## src/rtl/osr_pull_ctrl_if.sv

```systemverilog
// Bundle between the instruction decoder / TX FIFO / OSR and the OSR pull controller.
// master drives requests and FIFO/OSR status; slave is the controller producing the strobes.
interface osr_pull_ctrl_if;
  logic        penable;
  logic        restart;
  logic        out_req;
  logic [4:0]  out_count;
  logic        pull_req;
  logic        pull_block;
  logic        pull_ifempty;
  logic        autopull;
  logic [4:0]  pull_thresh;
  logic [31:0] x_in;
  logic        fifo_empty;
  logic [31:0] fifo_data;
  logic [5:0]  osr_count;
  logic        fifo_pop;
  logic        osr_set;
  logic [31:0] osr_din;
  logic        osr_do_shift;
  logic [4:0]  osr_shift;
  logic        stall;
  logic [15:0] stall_cycles;

  modport master (
    output penable, restart, out_req, out_count, pull_req, pull_block, pull_ifempty,
           autopull, pull_thresh, x_in, fifo_empty, fifo_data, osr_count,
    input  fifo_pop, osr_set, osr_din, osr_do_shift, osr_shift, stall, stall_cycles
  );

  modport slave (
    input  penable, restart, out_req, out_count, pull_req, pull_block, pull_ifempty,
           autopull, pull_thresh, x_in, fifo_empty, fifo_data, osr_count,
    output fifo_pop, osr_set, osr_din, osr_do_shift, osr_shift, stall, stall_cycles
  );
endinterface

```

## src/rtl/osr_pull_ctrl.sv

```systemverilog
// OSR sequencing controller: chooses shift / FIFO load / X load each enabled cycle,
// drives the sequencer stall and tracks blocking waits with a saturating stall counter.
module osr_pull_ctrl (
  input  logic           clk,
  input  logic           reset,
  osr_pull_ctrl_if.slave bus
);

  typedef enum logic [1:0] {RUN, WAIT_PULL, WAIT_OUT} state_e;

  state_e      state_q, state_d;
  logic [15:0] stall_cycles_q, stall_cycles_d;
  logic [5:0]  th;
  logic        used;
  logic        have_word;
  logic        pop, set, do_shift, stall;

  assign th        = (bus.pull_thresh == 5'd0) ? 6'd32 : {1'b0, bus.pull_thresh};
  assign used      = (bus.osr_count >= th);
  assign have_word = !bus.fifo_empty;

  always_comb begin
    state_d  = state_q;
    pop      = 1'b0;
    set      = 1'b0;
    do_shift = 1'b0;
    stall    = 1'b0;

    if (bus.penable) begin
      case (state_q)
        RUN: begin
          if (bus.pull_req) begin
            if (bus.pull_ifempty && !used) begin
              stall = 1'b0;
            end else if (have_word) begin
              pop = 1'b1;
              set = 1'b1;
            end else if (bus.pull_block) begin
              stall   = 1'b1;
              state_d = WAIT_PULL;
            end else begin
              set = 1'b1;
            end
          end else if (bus.out_req) begin
            if (bus.autopull && used) begin
              // The OUT is re-presented next cycle against the refilled OSR.
              stall = 1'b1;
              if (have_word) begin
                pop = 1'b1;
                set = 1'b1;
              end else begin
                state_d = WAIT_OUT;
              end
            end else begin
              do_shift = 1'b1;
            end
          end else if (bus.autopull && used && have_word) begin
            pop = 1'b1;
            set = 1'b1;
          end
        end
        WAIT_PULL, WAIT_OUT: begin
          if (have_word) begin
            pop     = 1'b1;
            set     = 1'b1;
            stall   = (state_q == WAIT_OUT);
            state_d = RUN;
          end else begin
            stall = 1'b1;
          end
        end
        default: state_d = RUN;
      endcase
    end

    // Restart only drops the OSR strobes; the stall still counts for this cycle.
    if (reset) begin
      state_d  = RUN;
      pop      = 1'b0;
      set      = 1'b0;
      do_shift = 1'b0;
      stall    = 1'b0;
    end else if (bus.restart) begin
      state_d  = RUN;
      pop      = 1'b0;
      set      = 1'b0;
      do_shift = 1'b0;
    end

    stall_cycles_d = stall_cycles_q;
    if (bus.penable && stall && (stall_cycles_q != 16'hFFFF)) begin
      stall_cycles_d = stall_cycles_q + 16'd1;
    end
  end

  always_ff @(posedge clk) begin
    if (reset) begin
      state_q        <= RUN;
      stall_cycles_q <= 16'd0;
    end else begin
      state_q        <= state_d;
      stall_cycles_q <= stall_cycles_d;
    end
  end

  assign bus.fifo_pop     = pop;
  assign bus.osr_set      = set;
  assign bus.osr_din      = pop ? bus.fifo_data : bus.x_in;
  assign bus.osr_do_shift = do_shift;
  assign bus.osr_shift    = bus.out_count;
  assign bus.stall        = stall;
  assign bus.stall_cycles = stall_cycles_q;

endmodule

```

## src/flat_wrapper.sv

```systemverilog
// flat-port wrapper written by rule: the top's interface ports become plain ports
module osr_pull_ctrl_flat 
  (clk, reset, bus_penable, bus_restart, bus_out_req, bus_out_count, bus_pull_req, bus_pull_block, bus_pull_ifempty, bus_autopull, bus_pull_thresh, bus_x_in, bus_fifo_empty, bus_fifo_data, bus_osr_count, bus_fifo_pop, bus_osr_set, bus_osr_din, bus_osr_do_shift, bus_osr_shift, bus_stall, bus_stall_cycles);
  osr_pull_ctrl_if bus_i ();
  input  logic clk;
  input  logic reset;
  input wire logic [$bits(bus_i.penable)-1:0] bus_penable;
  input wire logic [$bits(bus_i.restart)-1:0] bus_restart;
  input wire logic [$bits(bus_i.out_req)-1:0] bus_out_req;
  input wire logic [$bits(bus_i.out_count)-1:0] bus_out_count;
  input wire logic [$bits(bus_i.pull_req)-1:0] bus_pull_req;
  input wire logic [$bits(bus_i.pull_block)-1:0] bus_pull_block;
  input wire logic [$bits(bus_i.pull_ifempty)-1:0] bus_pull_ifempty;
  input wire logic [$bits(bus_i.autopull)-1:0] bus_autopull;
  input wire logic [$bits(bus_i.pull_thresh)-1:0] bus_pull_thresh;
  input wire logic [$bits(bus_i.x_in)-1:0] bus_x_in;
  input wire logic [$bits(bus_i.fifo_empty)-1:0] bus_fifo_empty;
  input wire logic [$bits(bus_i.fifo_data)-1:0] bus_fifo_data;
  input wire logic [$bits(bus_i.osr_count)-1:0] bus_osr_count;
  output wire logic [$bits(bus_i.fifo_pop)-1:0] bus_fifo_pop;
  output wire logic [$bits(bus_i.osr_set)-1:0] bus_osr_set;
  output wire logic [$bits(bus_i.osr_din)-1:0] bus_osr_din;
  output wire logic [$bits(bus_i.osr_do_shift)-1:0] bus_osr_do_shift;
  output wire logic [$bits(bus_i.osr_shift)-1:0] bus_osr_shift;
  output wire logic [$bits(bus_i.stall)-1:0] bus_stall;
  output wire logic [$bits(bus_i.stall_cycles)-1:0] bus_stall_cycles;
  assign bus_i.penable = bus_penable;
  assign bus_i.restart = bus_restart;
  assign bus_i.out_req = bus_out_req;
  assign bus_i.out_count = bus_out_count;
  assign bus_i.pull_req = bus_pull_req;
  assign bus_i.pull_block = bus_pull_block;
  assign bus_i.pull_ifempty = bus_pull_ifempty;
  assign bus_i.autopull = bus_autopull;
  assign bus_i.pull_thresh = bus_pull_thresh;
  assign bus_i.x_in = bus_x_in;
  assign bus_i.fifo_empty = bus_fifo_empty;
  assign bus_i.fifo_data = bus_fifo_data;
  assign bus_i.osr_count = bus_osr_count;
  assign bus_fifo_pop = bus_i.fifo_pop;
  assign bus_osr_set = bus_i.osr_set;
  assign bus_osr_din = bus_i.osr_din;
  assign bus_osr_do_shift = bus_i.osr_do_shift;
  assign bus_osr_shift = bus_i.osr_shift;
  assign bus_stall = bus_i.stall;
  assign bus_stall_cycles = bus_i.stall_cycles;
  osr_pull_ctrl u_core (.clk(clk), .reset(reset), .bus(bus_i));
endmodule
```

## config.mk

```make
export PLATFORM = asap7
export DESIGN_NAME = osr_pull_ctrl_flat
export DESIGN_NICKNAME = d
export VERILOG_FILES = /design/src/rtl/osr_pull_ctrl_if.sv /design/src/rtl/osr_pull_ctrl.sv /design/src/flat_wrapper.sv
export SDC_FILE = /design/constraint.sdc
export NUM_CORES = 1
export LEC_CHECK = 0
export BUFFER_PORTS_ARGS = -buffer_cell BUFx2_ASAP7_75t_R
export CAP_MARGIN = 10
export CORE_MARGIN = 1
export CORE_UTILIZATION = 43
export CORNER = BC
export DETAILED_ROUTE_END_ITERATION = 10
export GPL_TIMING_DRIVEN = 0
export HOLD_SLACK_MARGIN = 12.0
export PLACE_DENSITY = 0.82
export SETUP_SLACK_MARGIN = 10.0
export SLEW_MARGIN = 10
export SYNTH_ARGS = -nofsm -noshare
export SYNTH_HDL_FRONTEND = slang
export SYNTH_SLANG_ARGS = --single-unit
```

## constraint.sdc

```tcl
# times in ps, capacitances in fF
create_clock -name clk -period 294 [get_ports clk]
set_input_delay 29.4 -clock clk [delete_from_list [all_inputs] [get_ports clk]]
set_output_delay 29.4 -clock clk [all_outputs]
set_load 10 [all_outputs]
```

==> results of run 1 <==
-- layout make-up --
| type | count | area, µm² |
|---|---|---|
| repair buffers | 142 | 10.8 |
| flip-flops and latches | 18 | 5.25 |
| multi-input cells | 175 | 17.6 |
| well taps | 56 | 1.63 |
| clock buffers | 4 | 0.335 |
| fillers | 376 | 19.5 |
| plain buffers | 22 | 1.85 |
| inverters | 33 | 1.44 |
-- cell families after synthesis --
group / after synthesis
AND/OR/NAND/NOR: 71
AO/OA/AOI/OAI: 104
flip-flops: 18
buffers and inverters: 55
-- sequential cells by signal, indices dropped and copies added, names as in the netlist --
register / count
u_core.state_q: 2
u_core.bus.stall_cycles: 16
-- stage by stage --
step	instances	worst slack (ps)
finish	450	11.3
global route	450	5.43
CTS	450	8.48
detailed placement	445	1.76
global placement	445	2.98
floorplan	248	14.1
-- cell usage after synthesis, types with 2 or more instances --
cell / instances / area share [%]
AND2x2_ASAP7_75t_R: 6 / 2.0
AND3x1_ASAP7_75t_R: 17 / 5.8
AND4x1_ASAP7_75t_R: 3 / 1.2
AND4x2_ASAP7_75t_R: 5 / 2.3
AND5x1_ASAP7_75t_R: 6 / 2.7
AO21x1_ASAP7_75t_R: 48 / 16
AOI211x1_ASAP7_75t_R: 3 / 2.0
AOI21x1_ASAP7_75t_R: 5 / 2.3
BUFx2_ASAP7_75t_R: 21 / 5.9
DFFHQNx1_ASAP7_75t_R: 18 / 20
INVx1_ASAP7_75t_R: 33 / 5.6
NAND2x1_ASAP7_75t_R: 11 / 3.7
NOR2x1_ASAP7_75t_R: 7 / 2.4
OA211x2_ASAP7_75t_R: 4 / 1.8
OA21x2_ASAP7_75t_R: 37 / 15
OR3x1_ASAP7_75t_R: 4 / 1.4
OR4x1_ASAP7_75t_R: 2 / 0.79
OR4x2_ASAP7_75t_R: 3 / 1.4
OR5x1_ASAP7_75t_R: 2 / 0.90
-- metal layers --
| layer | global-route usage (%) | up-vias | share of wire, % |
|---|---|---|---|
| M1 | - | 1174 | - |
| M2 | 20.2 | 1414 | 36 |
| M3 | 18.3 | 235 | 46 |
| M4 | 3.33 | 89 | 11 |
| M5 | 4.44 | 0 | 7.4 |
| M6 | 0 | 0 | 0 |
| M7 | 0 | - | 0 |
-- worst max path at each step --
stage	startpoint	endpoint	slack [ps]
finish	bus_pull_thresh[4]	bus_osr_din[12]	11
global route	bus_pull_thresh[4]	bus_osr_din[12]	5
CTS	bus_pull_thresh[4]	bus_osr_din[22]	8
detailed placement	bus_pull_thresh[1]	bus_osr_din[6]	2
global placement	bus_pull_thresh[1]	bus_osr_din[6]	3
floorplan	bus_osr_count[0]	bus_osr_din[23]	14
-- where the power goes --
part	switching [µW]	internal, µW
combinational	92.7	68.6
clock	30.0	22.0
sequential	0.242	92.1
total	123	183
-- repair_timing --
item | in CTS | in global routing
endpoints found under the setup margin | 29 | 31
hold buffers | 1 | 0
gates resized for setup | 5 | 37
endpoints found under the hold margin | 2 | 0
-- critical path: stages --
cell and delay [ps]:
BUFx2_ASAP7_75t_R 12, INVx1_ASAP7_75t_R 10, AOI21x1_ASAP7_75t_R 11, OA211x2_ASAP7_75t_R 34, OR3x1_ASAP7_75t_R 27, AO221x1_ASAP7_75t_R 23
BUFx2_ASAP7_75t_R 21, BUFx3_ASAP7_75t_R 22, OA21x2_ASAP7_75t_R 20, AO21x1_ASAP7_75t_R 15, BUFx2_ASAP7_75t_R 24
==> qor.log, run 1 <==
[routing] M4 wire length 84 µm
[die] I/O pin count 147
[placement] # port buffers 141
[finish] most frequent standard cell in the layout excluding fill and tap cells BUFx2_ASAP7_75t_R
[worst_setup_path] Reg-to-Reg Start u_core.bus.stall_cycles[2]
[sta] relative slew slack 87.2%
[global_routing] first-pass GRT wire length 1220 µm
[sta] maximum clock frequency 3.54 GHz
[die] core area 58.4 µm²
[worst_setup_path] Crit Reg-Reg Endpoint u_core.bus.stall_cycles[11]
[min_path] end of the worst hold path u_core.bus.stall_cycles[14]
[finish] most frequent cells in the layout BUFx2_ASAP7_75t_R (130), AO21x1_ASAP7_75t_R (47), OA21x2_ASAP7_75t_R (37), INVx1_ASAP7_75t_R (33), BUFx3_ASAP7_75t_R (33)
[sta] sum of negative setup slack 0 ps
[die] die boundary width 9.75 µm
[placement] DP Wirelength 667 µm
[routing] number of violations reported at the end of detailed-routing iteration 0 74
[clocking] maximum level of the CTS H-tree 1
[routing] detailed-route via count 2912
[min_path] path category of the worst min-delay check in2reg
[worst_setup_path] logic depth of the worst register-to-register path 8
[global_routing] global routing usage summed across all routing layers 9.52%
[clocking] worst-skew pair later-pin latency 33 ps
[sta] Setup-failing EPs final 0
[worst_setup_path] endpoint type of the worst setup path output pin
[clocking] clock root buffer BUFx2_ASAP7_75t_R
[sta] worst hold slack 17.6 ps
[worst_setup_path] register-to-register path setup slack 39 ps
[synth] sequential fraction of the synthesis area 20.3%
[global_routing] number of global-route vias before repair 2754
[clocking] Post-CTS Repair Setup Buffers 0
[synth] synthesized cell area 25.9 µm²
[clocking] clock-pin slew on the worst setup and hold paths 23 ps
[routing] routed wire length 780 µm
[synth] Post-synth top flop DFFHQNx1_ASAP7_75t_R
[global_routing] total overflow reported by the global router 0
[die] Die Span Y 9.75 µm
[global_routing] largest net degree at the start of global routing 11
[sta] count of final max-slew check failures 0
[routing] post-DR wirelength/cell 1.73 µm
[routing] first-pass iteration count of the detailed router 4
[synth] net count after synthesis 338
[placement] placer congestion estimate 0.580
[synth] synthesis warning total 1
[pwr] pwr dens 7870 nW/µm²
[min_path] number of cells on the worst hold path 3
[sta] pin slew with the least headroom to its limit 41.0 ps
[clocking] Bufs on Longest Clock Path 2
[finish] fraction of final layout cells with drive strength greater than 1 58.6%
[pwr] maximum vdd drop 0.00157 V
[worst_setup_path] kind of launch point of the worst setup path primary input
[sta] final cycle utilization of the critical path 96.2%
[finish] final standard cell area without fillers 38.9 µm²
[status] run status complete, no violations
[synth] Simple-Gate Fraction of Synth Area 26.7%
[synth] unique cell type count in the Yosys netlist 32
[synth] combinational family with the most area after synthesis compound AO/OA/AOI/OAI gates
[min_path] Hold Startpoint reset
[worst_setup_path] Crit path arrival time 253 ps
[routing] post-route M2 wirelength 278 µm
[clocking] TritonCTS clock tree done
[finish] Layout Area Growth over Synthesis 50.4%
[clocking] number of sinks driven by the clock tree 18
[die] standard-cell rows 28
[worst_setup_path] Required @ worst endpoint 265 ps
[finish] final net count 485
[clocking] cts bufs inserted 3
[routing] DR vias/cell 6.47
[routing] Routed M3 length 358 µm
[finish] # diodes 0
[routing] Post-DRT Antenna Nets 0
[sta] final-report hold violation count 0
[die] starting density of the core 44.3%
[worst_setup_path] type of the worst setup path in2out
[pwr] Final Power 306 µW
[synth] synthesized instance count 248
[worst_setup_path] biggest fanout along the worst timing path 10
[sta] RSZ-0062 raised after global routing yes
[synth] total of flip-flops plus latches after synthesis 18
[routing] remaining routing DRC violations 0
[die] DIE AREA 95.1 µm²
[synth] mean instance size in the synthesized netlist 0.104 µm²
[run] number of max-cap violations 0
[placement] Post-Place Cell Area 37.8 µm²
[synth] share of the synthesized area in compound gates (AO/OA/AOI/OAI) 40.9%
[finish] Util after Layout 66.6%
[sta] setup clock skew after layout 2.29 ps
[pwr] Pleak 0.0242 µW
[sta] clock period minus final worst setup slack 283 ps
[synth] post-synthesis async set-or-reset flop share 0%
[synth] adder-cell area share of the yosys netlist 0%
[synth] XOR/XNOR share of the synthesized area 0%
No activity file was read; power rests on OpenSTA's default activity.
==> run 2: changes to the inputs <==
==> constraint.sdc (replaced) <==
# times in ps, capacitances in fF
create_clock -name clk -period 320 [get_ports clk]
set_input_delay 32 -clock clk [delete_from_list [all_inputs] [get_ports clk]]
set_output_delay 32 -clock clk [all_outputs]
set_load 10 [all_outputs]
==> run 2 against run 1 <==
Combinational power is 12% lower. Flip-flop and latch count stayed put. Hold slack better by 3.0 ps. Global-route usage barely moved. First-iteration DRC count rose by 2.7%. Critical path type unchanged. Clock skew increased by 0.14 ps. Setup slack improved by 12 ps. Clock power decreased by 9.0%. Power down 10%.
==> qor.log, run 2 (synthesized netlist as in run 1, its figures left out) <==
[min_path] number of cells on the worst hold path 3 [unchanged]
[sta] final-report hold violation count 0 [unchanged]
[pwr] pwr dens 7190 nW/µm² [-8.6%]
[worst_setup_path] Slowest-stage cell, CP OR5x1_ASAP7_75t_R
[clocking] worst-skew pair later-pin latency 33 ps [about the same]
[finish] most frequent cells in the layout BUFx2_ASAP7_75t_R (166), AO21x1_ASAP7_75t_R (48), OA21x2_ASAP7_75t_R (37), INVx1_ASAP7_75t_R (33), DFFHQNx1_ASAP7_75t_R (18)
[worst_setup_path] endpoint type of the worst setup path output pin
[pwr] Pleak 0.0232 µW [-4.1%]
[clocking] cts bufs inserted 3 [unchanged]
[sta] setup clock skew after layout 2.43 ps [+0.136 ps]
[die] I/O pin count 147 [unchanged]
[finish] multi-input combinational cell area 17.5 µm² [-0.50%]
[worst_setup_path] biggest fanout along the worst timing path 10 [unchanged]
[sta] clock period minus final worst setup slack 297 ps
[min_path] path category of the worst min-delay check in2reg
[die] starting density of the core 44.3% [unchanged]
[worst_setup_path] Required @ worst endpoint 288 ps [+23 ps]
[routing] remaining routing DRC violations 0 [unchanged]
[worst_setup_path] Crit path arrival time 265 ps [+12 ps]
[finish] fraction of final layout cells with drive strength greater than 1 57.9% [-0.76 points]
[clocking] clock-pin slew on the worst setup and hold paths 23 ps [about the same]
[sta] RSZ-0062 raised after global routing no
[sta] sum of negative setup slack 0 ps [unchanged]
[sta] final cycle utilization of the critical path 92.8%
[min_path] Hold Startpoint reset
[finish] # diodes 0 [unchanged]
[routing] routed wire length 774 µm [-0.77%]
[finish] number of fill cells 372 [-1.1%]
[routing] number of violations reported at the end of detailed-routing iteration 0 76 [+2.7%]
[global_routing] total overflow reported by the global router 0 [unchanged]
[sta] maximum clock frequency 3.37 GHz
[routing] detailed-route via count 2927 [+0.52%]
[placement] worst slack after detailed placement 22.6 ps [+20.8 ps]
[worst_setup_path] cells traversed along the worst timing path BUFx2 -> OR5x1 -> NOR2x1 -> AO21x1 -> OR3x1 -> AO221x1 -> BUFx2 -> NOR2x1 -> BUFx2 -> AO21x1 -> BUFx2
[worst_setup_path] type of the worst setup path in2out
[status] run status complete, no violations
[clocking] clock root buffer BUFx2_ASAP7_75t_R
[routing] first-pass iteration count of the detailed router 3 [-1]
[min_path] end of the worst hold path u_core.bus.stall_cycles[14]
[die] core area 58.4 µm² [unchanged]
[die] DIE AREA 95.1 µm² [unchanged]
[sta] relative slew slack 87.3% [about the same]
[pwr] maximum vdd drop 0.00138 V [-13%]
[die] die boundary width 9.75 µm [unchanged]
[placement] DP Wirelength 667 µm [unchanged]
[sta] Worst Slack Setup Final 23.1 ps [+11.8 ps]
[finish] combined flip-flop and latch cell area 5.25 µm² [unchanged]
[global_routing] first-pass GRT wire length 1220 µm [about the same]
[placement] Post-Place Cell Area 37.8 µm² [unchanged]
[worst_setup_path] Largest delay share family, worst path buffers and inverters
[global_routing] number of global-route vias before repair 2760 [+0.22%]
[worst_setup_path] stage delay of the slowest cell on the critical path 34 ps [about the same]
[sta] Setup-failing EPs final 0 [unchanged]
[worst_setup_path] most used cell along the critical path BUFx2_ASAP7_75t_R
[die] standard-cell rows 28 [unchanged]
[worst_setup_path] logic depth of the worst register-to-register path 8 [unchanged]
[clocking] maximum level of the CTS H-tree 1 [unchanged]
[worst_setup_path] Reg-to-Reg Start u_core.bus.stall_cycles[2]
[global_routing] largest net degree at the start of global routing 11 [unchanged]
[sta] count of final max-slew check failures 0 [unchanged]
[routing] DR vias/cell 6.50 [+0.52%]
[clocking] TritonCTS clock tree done
[finish] Layout Area Growth over Synthesis 47.7%
[placement] # port buffers 141 [unchanged]
[routing] post-DR wirelength/cell 1.72 µm [-0.77%]
[worst_setup_path] kind of launch point of the worst setup path primary input
[clocking] post-cts repair resize count 0 [-5]
[finish] final net count 485 [unchanged]
[run] number of max-cap violations 0 [unchanged]
[sta] pin slew with the least headroom to its limit 40.8 ps [-0.258 ps]
[worst_setup_path] number of buffers and inverters on the critical path 4 [-1]
[placement] placer congestion estimate 0.580 [unchanged]
[finish] most frequent standard cell in the layout excluding fill and tap cells BUFx2_ASAP7_75t_R
[sta] worst hold slack 20.5 ps [+2.95 ps]
[pwr] Final Power 275 µW [-10%]
[finish] max reg flops 16 [unchanged]
[clocking] Bufs on Longest Clock Path 2 [unchanged]
[die] Die Span Y 9.75 µm [unchanged]
[clocking] number of sinks driven by the clock tree 18 [unchanged]
[routing] Post-DRT Antenna Nets 0 [unchanged]
[worst_setup_path] Crit Reg-Reg Endpoint u_core.bus.stall_cycles[11]
[global_routing] global routing usage summed across all routing layers 9.53% [about the same]
[finish] final standard cell area without fillers 38.2 µm² [-1.8%]
[worst_setup_path] register-to-register path setup slack 66 ps [+27 ps]
-- run 2: routing by layer --
layer / share of wire (%) / vias up / wire, µm / global-route usage [%]
M1: - / 1174 / - / -
M5: 7.8 / 0 / 60 / 4.44
M2: 36 / 1421 / 275 / 20.3
M4: 11 / 89 / 87 / 3.33
M7: 0 / - / 0 / 0
M3: 45 / 243 / 350 / 18.3
M6: 0 / 0 / 0 / 0
-- run 2: worst register-to-register path, delay by kind of cell (launching register included) --
kind / cells / stage delay (ps)
AO/OA/AOI/OAI: 1 / 21
buffers and inverters: 1 / 18
flip-flops: 1 / 45
AND/OR/NAND/NOR: 6 / 165
-- run 2: worst max-delay path by stage --
stage / from / to / slack, ps / cells after the start
6_report: bus_pull_thresh[1] / bus_osr_din[6] / 23 / 11
5_1_grt: bus_pull_thresh[1] / bus_osr_din[6] / 15 / 11
3_3_place_gp: bus_pull_thresh[1] / bus_osr_din[6] / 24 / 11
4_1_cts: bus_pull_thresh[1] / bus_osr_din[6] / 23 / 11
2_1_floorplan: bus_osr_count[0] / bus_osr_din[23] / 35 / 9
3_5_place_dp: bus_pull_thresh[1] / bus_osr_din[6] / 23 / 11
-- run 2: cell type report --
type / instances / area share (%)
sequential: 18 / 13.8
clock buffer: 4 / 0.879
buffer: 22 / 4.39
timing repair buffer: 142 / 27.1
inverter: 33 / 3.78
multi-input combinational: 175 / 45.8
tap: 56 / 4.28
-- run 2: through the flow --
step	instances	utilization (%)
after floorplan	248	-
after global placement	445	64.7
after detailed placement	445	64.7
after CTS	450	65.4
after global routing	450	65.4
final	450	65.4
-- run 2: report_power, final --
part	switching, µW	internal (µW)
clock network	27.1	20.2
logic	84.3	58.1
registers	0.221	84.6
total	112	163
-- run 2: repair_timing --
item / in CTS / in global routing
hold buffers: 1 / 0
endpoints found under the hold margin: 2 / 0
setup buffers: 0 / 0
==> run 3: changes to the inputs <==
--- a/config.mk
+++ b/config.mk
@@ -5,15 +5,16 @@
 export SDC_FILE = /design/constraint.sdc
 export NUM_CORES = 1
 export LEC_CHECK = 0
+export ABC_AREA = 1
 export BUFFER_PORTS_ARGS = -buffer_cell BUFx2_ASAP7_75t_R
 export CAP_MARGIN = 10
 export CORE_MARGIN = 1
-export CORE_UTILIZATION = 43
+export CORE_UTILIZATION = 45
 export CORNER = BC
 export DETAILED_ROUTE_END_ITERATION = 10
 export GPL_TIMING_DRIVEN = 0
 export HOLD_SLACK_MARGIN = 12.0
-export PLACE_DENSITY = 0.82
+export PLACE_DENSITY = 0.77
 export SETUP_SLACK_MARGIN = 10.0
 export SLEW_MARGIN = 10
 export SYNTH_ARGS = -nofsm -noshare
==> run 3 against run 2 <==
Flip-flop and latch count unchanged. Count of clock-buffer cells in the layout is the same. Die area is 37% higher. Largest power group unchanged. Combinational power grew 27%. First-iteration DRC count fell by 33%. Largest cell class unchanged.
==> qor.log, run 3 <==
[routing] detailed-route via count 3276 [+12%]
[synth] sequential fraction of the synthesis area 13.1% [-7.2 points]
[clocking] TritonCTS clock tree done
[worst_setup_path] Slowest-stage cell, CP DFFHQNx1_ASAP7_75t_R
[status] run status complete, no violations
[finish] fraction of final layout cells with drive strength greater than 1 42.2% [-16 points]
[global_routing] global routing usage summed across all routing layers 8.34% [-1.2 points]
[worst_setup_path] most used cell along the critical path INVx1_ASAP7_75t_R
[synth] synthesis warning total 1 [unchanged]
[synth] net count after synthesis 421 [+25%]
[clocking] clock root buffer BUFx2_ASAP7_75t_R
[pwr] Flop pwr share 27.3% [-3.6 points]
[placement] DP Wirelength 778 µm [+17%]
[pwr] Pint 165 µW [+1.5%]
[sta] pin slew with the least headroom to its limit 69.4 ps [+28.6 ps]
[die] starting density of the core 46.3% [+2.0 points]
[pwr] Switch Pwr 149 µW [+33%]
[synth] library cell with the highest instance count after synthesis OAI21x1_ASAP7_75t_R
[sta] setup clock skew after layout 2.71 ps [+0.281 ps]
[die] standard-cell rows 34 [+21%]
[synth] top area cells in the synthesized netlist NAND3x1_ASAP7_75t_R (20%), OAI21x1_ASAP7_75t_R (16%), DFFHQNx1_ASAP7_75t_R (13%)
[placement] # port buffers 139 [-1.4%]
[global_routing] number of global-route vias before repair 3267 [+18%]
[routing] routed wire length 884 µm [+14%]
[routing] remaining routing DRC violations 0 [unchanged]
[worst_setup_path] endpoint type of the worst setup path output pin
[finish] # diodes 0 [unchanged]
[sta] Setup-failing EPs final 0 [unchanged]
[die] I/O pin count 147 [unchanged]
[placement] placer congestion estimate 0.527 [-9.1%]
[run] number of max-cap violations 0 [unchanged]
[synth] synth cell count leaders OAI21x1_ASAP7_75t_R (54), NAND3x1_ASAP7_75t_R (49), INVx1_ASAP7_75t_R (43), NAND2x1_ASAP7_75t_R (40), AOI21x1_ASAP7_75t_R (28)
[sta] count of final max-slew check failures 0 [unchanged]
[sta] Worst Slack Setup Final 24.7 ps [+1.61 ps]
[die] die boundary width 11.4 µm [+17%]
[min_path] path category of the worst min-delay check in2reg
[die] core area 86.3 µm² [+48%]
[worst_setup_path] type of the worst setup path reg2out
[pwr] Pleak 0.0313 µW [+35%]
[clocking] number of sinks driven by the clock tree 18 [unchanged]
[synth] synthesized cell area 39.9 µm² [+55%]
[clocking] Bufs on Longest Clock Path 2 [unchanged]
[finish] most frequent cells in the layout BUFx2_ASAP7_75t_R (152), OAI21x1_ASAP7_75t_R (54), NAND3x1_ASAP7_75t_R (49), INVx1_ASAP7_75t_R (43), NAND2x1_ASAP7_75t_R (40)
[synth] Post-synth top flop DFFHQNx1_ASAP7_75t_R
[clocking] quantity of hold-fixing buffers added after cts 0 [-1]
[clocking] cts bufs inserted 3 [unchanged]
[synth] dominant cell type by area after synthesis NAND3x1_ASAP7_75t_R
[clocking] clock-pin slew on the worst setup and hold paths 23 ps [about the same]
[sta] RSZ-0062 raised after global routing no
[finish] final net count 565 [+16%]
[worst_setup_path] Crit path arrival time 263 ps [-2 ps]
[synth] total of flip-flops plus latches after synthesis 18 [unchanged]
[global_routing] largest net degree at the start of global routing 11 [unchanged]
[clocking] maximum level of the CTS H-tree 1 [unchanged]
[finish] number of fill cells 482 [+30%]
[synth] area fraction of the dominant cell type after synthesis 19.7% [-0.63 points]
[global_routing] first-pass GRT wire length 1470 µm [+21%]
[clocking] post-cts repair resize count 0 [unchanged]
[pwr] clock group share of total power 15.4% [-1.8 points]
[die] Die Span Y 11.4 µm [+17%]
[synth] post-synthesis async set-or-reset flop share 0% [unchanged]
[synth] synthesized instance count 331 [+33%]
[synth] mean instance size in the synthesized netlist 0.121 µm² [+16%]
[worst_setup_path] kind of launch point of the worst setup path flip-flop
[die] DIE AREA 130 µm² [+37%]
[placement] worst slack after detailed placement 26.2 ps [+3.68 ps]
[routing] Post-DRT Antenna Nets 0 [unchanged]
[pwr] pwr dens 5990 nW/µm² [-17%]
[finish] max reg flops 16 [unchanged]
[worst_setup_path] cells traversed along the worst timing path AND2x2 -> AND3x1 -> INVx1 -> NOR2x1 -> INVx1 -> AOI21x1 -> BUFx6f -> BUFx2
[worst_setup_path] biggest fanout along the worst timing path 10 [unchanged]
[worst_setup_path] Required @ worst endpoint 288 ps [about the same]
[pwr] maximum vdd drop 0.00141 V [+2.5%]
[pwr] fraction of power spent switching nets 47.3% [+6.7 points]
[global_routing] total overflow reported by the global router 0 [unchanged]
[sta] maximum clock frequency 3.39 GHz [+0.55%]
[routing] post-DR wirelength/cell 1.63 µm [-5.2%]
[sta] sum of negative setup slack 0 ps [unchanged]
[sta] final cycle utilization of the critical path 92.3% [-0.50 points]
[finish] Layout Area Growth over Synthesis 31.2%
[pwr] power share of the combinational group 57.3% [+5.4 points]
[synth] unique cell type count in the Yosys netlist 27 [-16%]
[sta] clock period minus final worst setup slack 295 ps [-1.61 ps]
[clocking] Post-CTS Repair Setup Buffers 0 [unchanged]
[worst_setup_path] stage delay of the slowest cell on the critical path 52 ps [+18 ps]
[routing] number of violations reported at the end of detailed-routing iteration 0 51 [-33%]
[routing] DR vias/cell 6.04 [-7.1%]
[finish] most frequent standard cell in the layout excluding fill and tap cells BUFx2_ASAP7_75t_R
[routing] first-pass iteration count of the detailed router 2 [-1]
[clocking] worst-skew pair later-pin latency 34 ps [about the same]
[sta] final-report hold violation count 0 [unchanged]
[sta] relative slew slack 78.3% [-8.9 points]
-- run 3: layer usage --
metal  vias up  global-route usage [%]  routed length [µm]
M2        1647                    19.6                 348
M7           -                       0                   0
M3         201                    15.0                 375
M6           0                       0                   0
M4          64                    2.22                  96
M5           0                    4.07                  64
M1        1364                       -                   -
-- run 3: stage by stage --
step                      hold slack (ps)  instance area, µm²  std cells  total power (µW)  utilization, %
after global placement               46.9                52.1        538               269            60.4
final                                14.9                52.4        542               314            60.8
after floorplan                      41.8                39.9        331               219               -
after CTS                            13.7                52.4        542               316            60.8
after global routing                 14.8                52.4        542               324            60.8
after detailed placement             48.4                52.1        538               270            60.4
-- run 3: final cells by class --
cell class                      instances  area (µm²)  area share [%]
Multi-Input combinational cell        240        29.7            56.7
Timing Repair Buffer                  139        10.1            19.3
Sequential cell                        18        5.25            10.0
Buffer                                 25        2.80            5.34
Inverter                               48        2.17            4.15
Tap cell                               68        1.98            3.78
Clock buffer                            4       0.335           0.640
-- run 3: path summary, 6_finish.rpt --
path                               start                           to  slack [ps]  depth (start not counted)
max                    u_core.state_q[0]                    bus_stall          25                          8
min                                reset   u_core.bus.stall_cycles[1]          15                          2
max reg2reg   u_core.bus.stall_cycles[0]   u_core.bus.stall_cycles[7]          64                          9
min reg2reg  u_core.bus.stall_cycles[15]  u_core.bus.stall_cycles[15]          49                          1
-- run 3: worst max-delay path, delay by kind of cell, from the launching register on --
| kind | cells | cell delay [ps] |
|---|---|---|
| simple gates | 3 | 63 |
| compound gates | 1 | 32 |
| flops | 1 | 52 |
| buf+inv | 4 | 74 |
-- run 3: power groups by stage --
stage | registers, µW | logic, µW | clock network [µW]
after floorplan | 89.1 | 130 | 0
after global placement | 89.2 | 180 | 0
after detailed placement | 89.2 | 181 | 0
after CTS | 85.7 | 181 | 49.7
after global routing | 85.8 | 186 | 51.7
final | 85.7 | 180 | 48.3
-- run 3: cells by family after synthesis --
kind of cell	after synthesis	synth area share, %
flops	18	13.1
simple gates	135	42.8
buf+inv	73	12.4
xor+xnor	10	4.01
compound gates	95	27.6
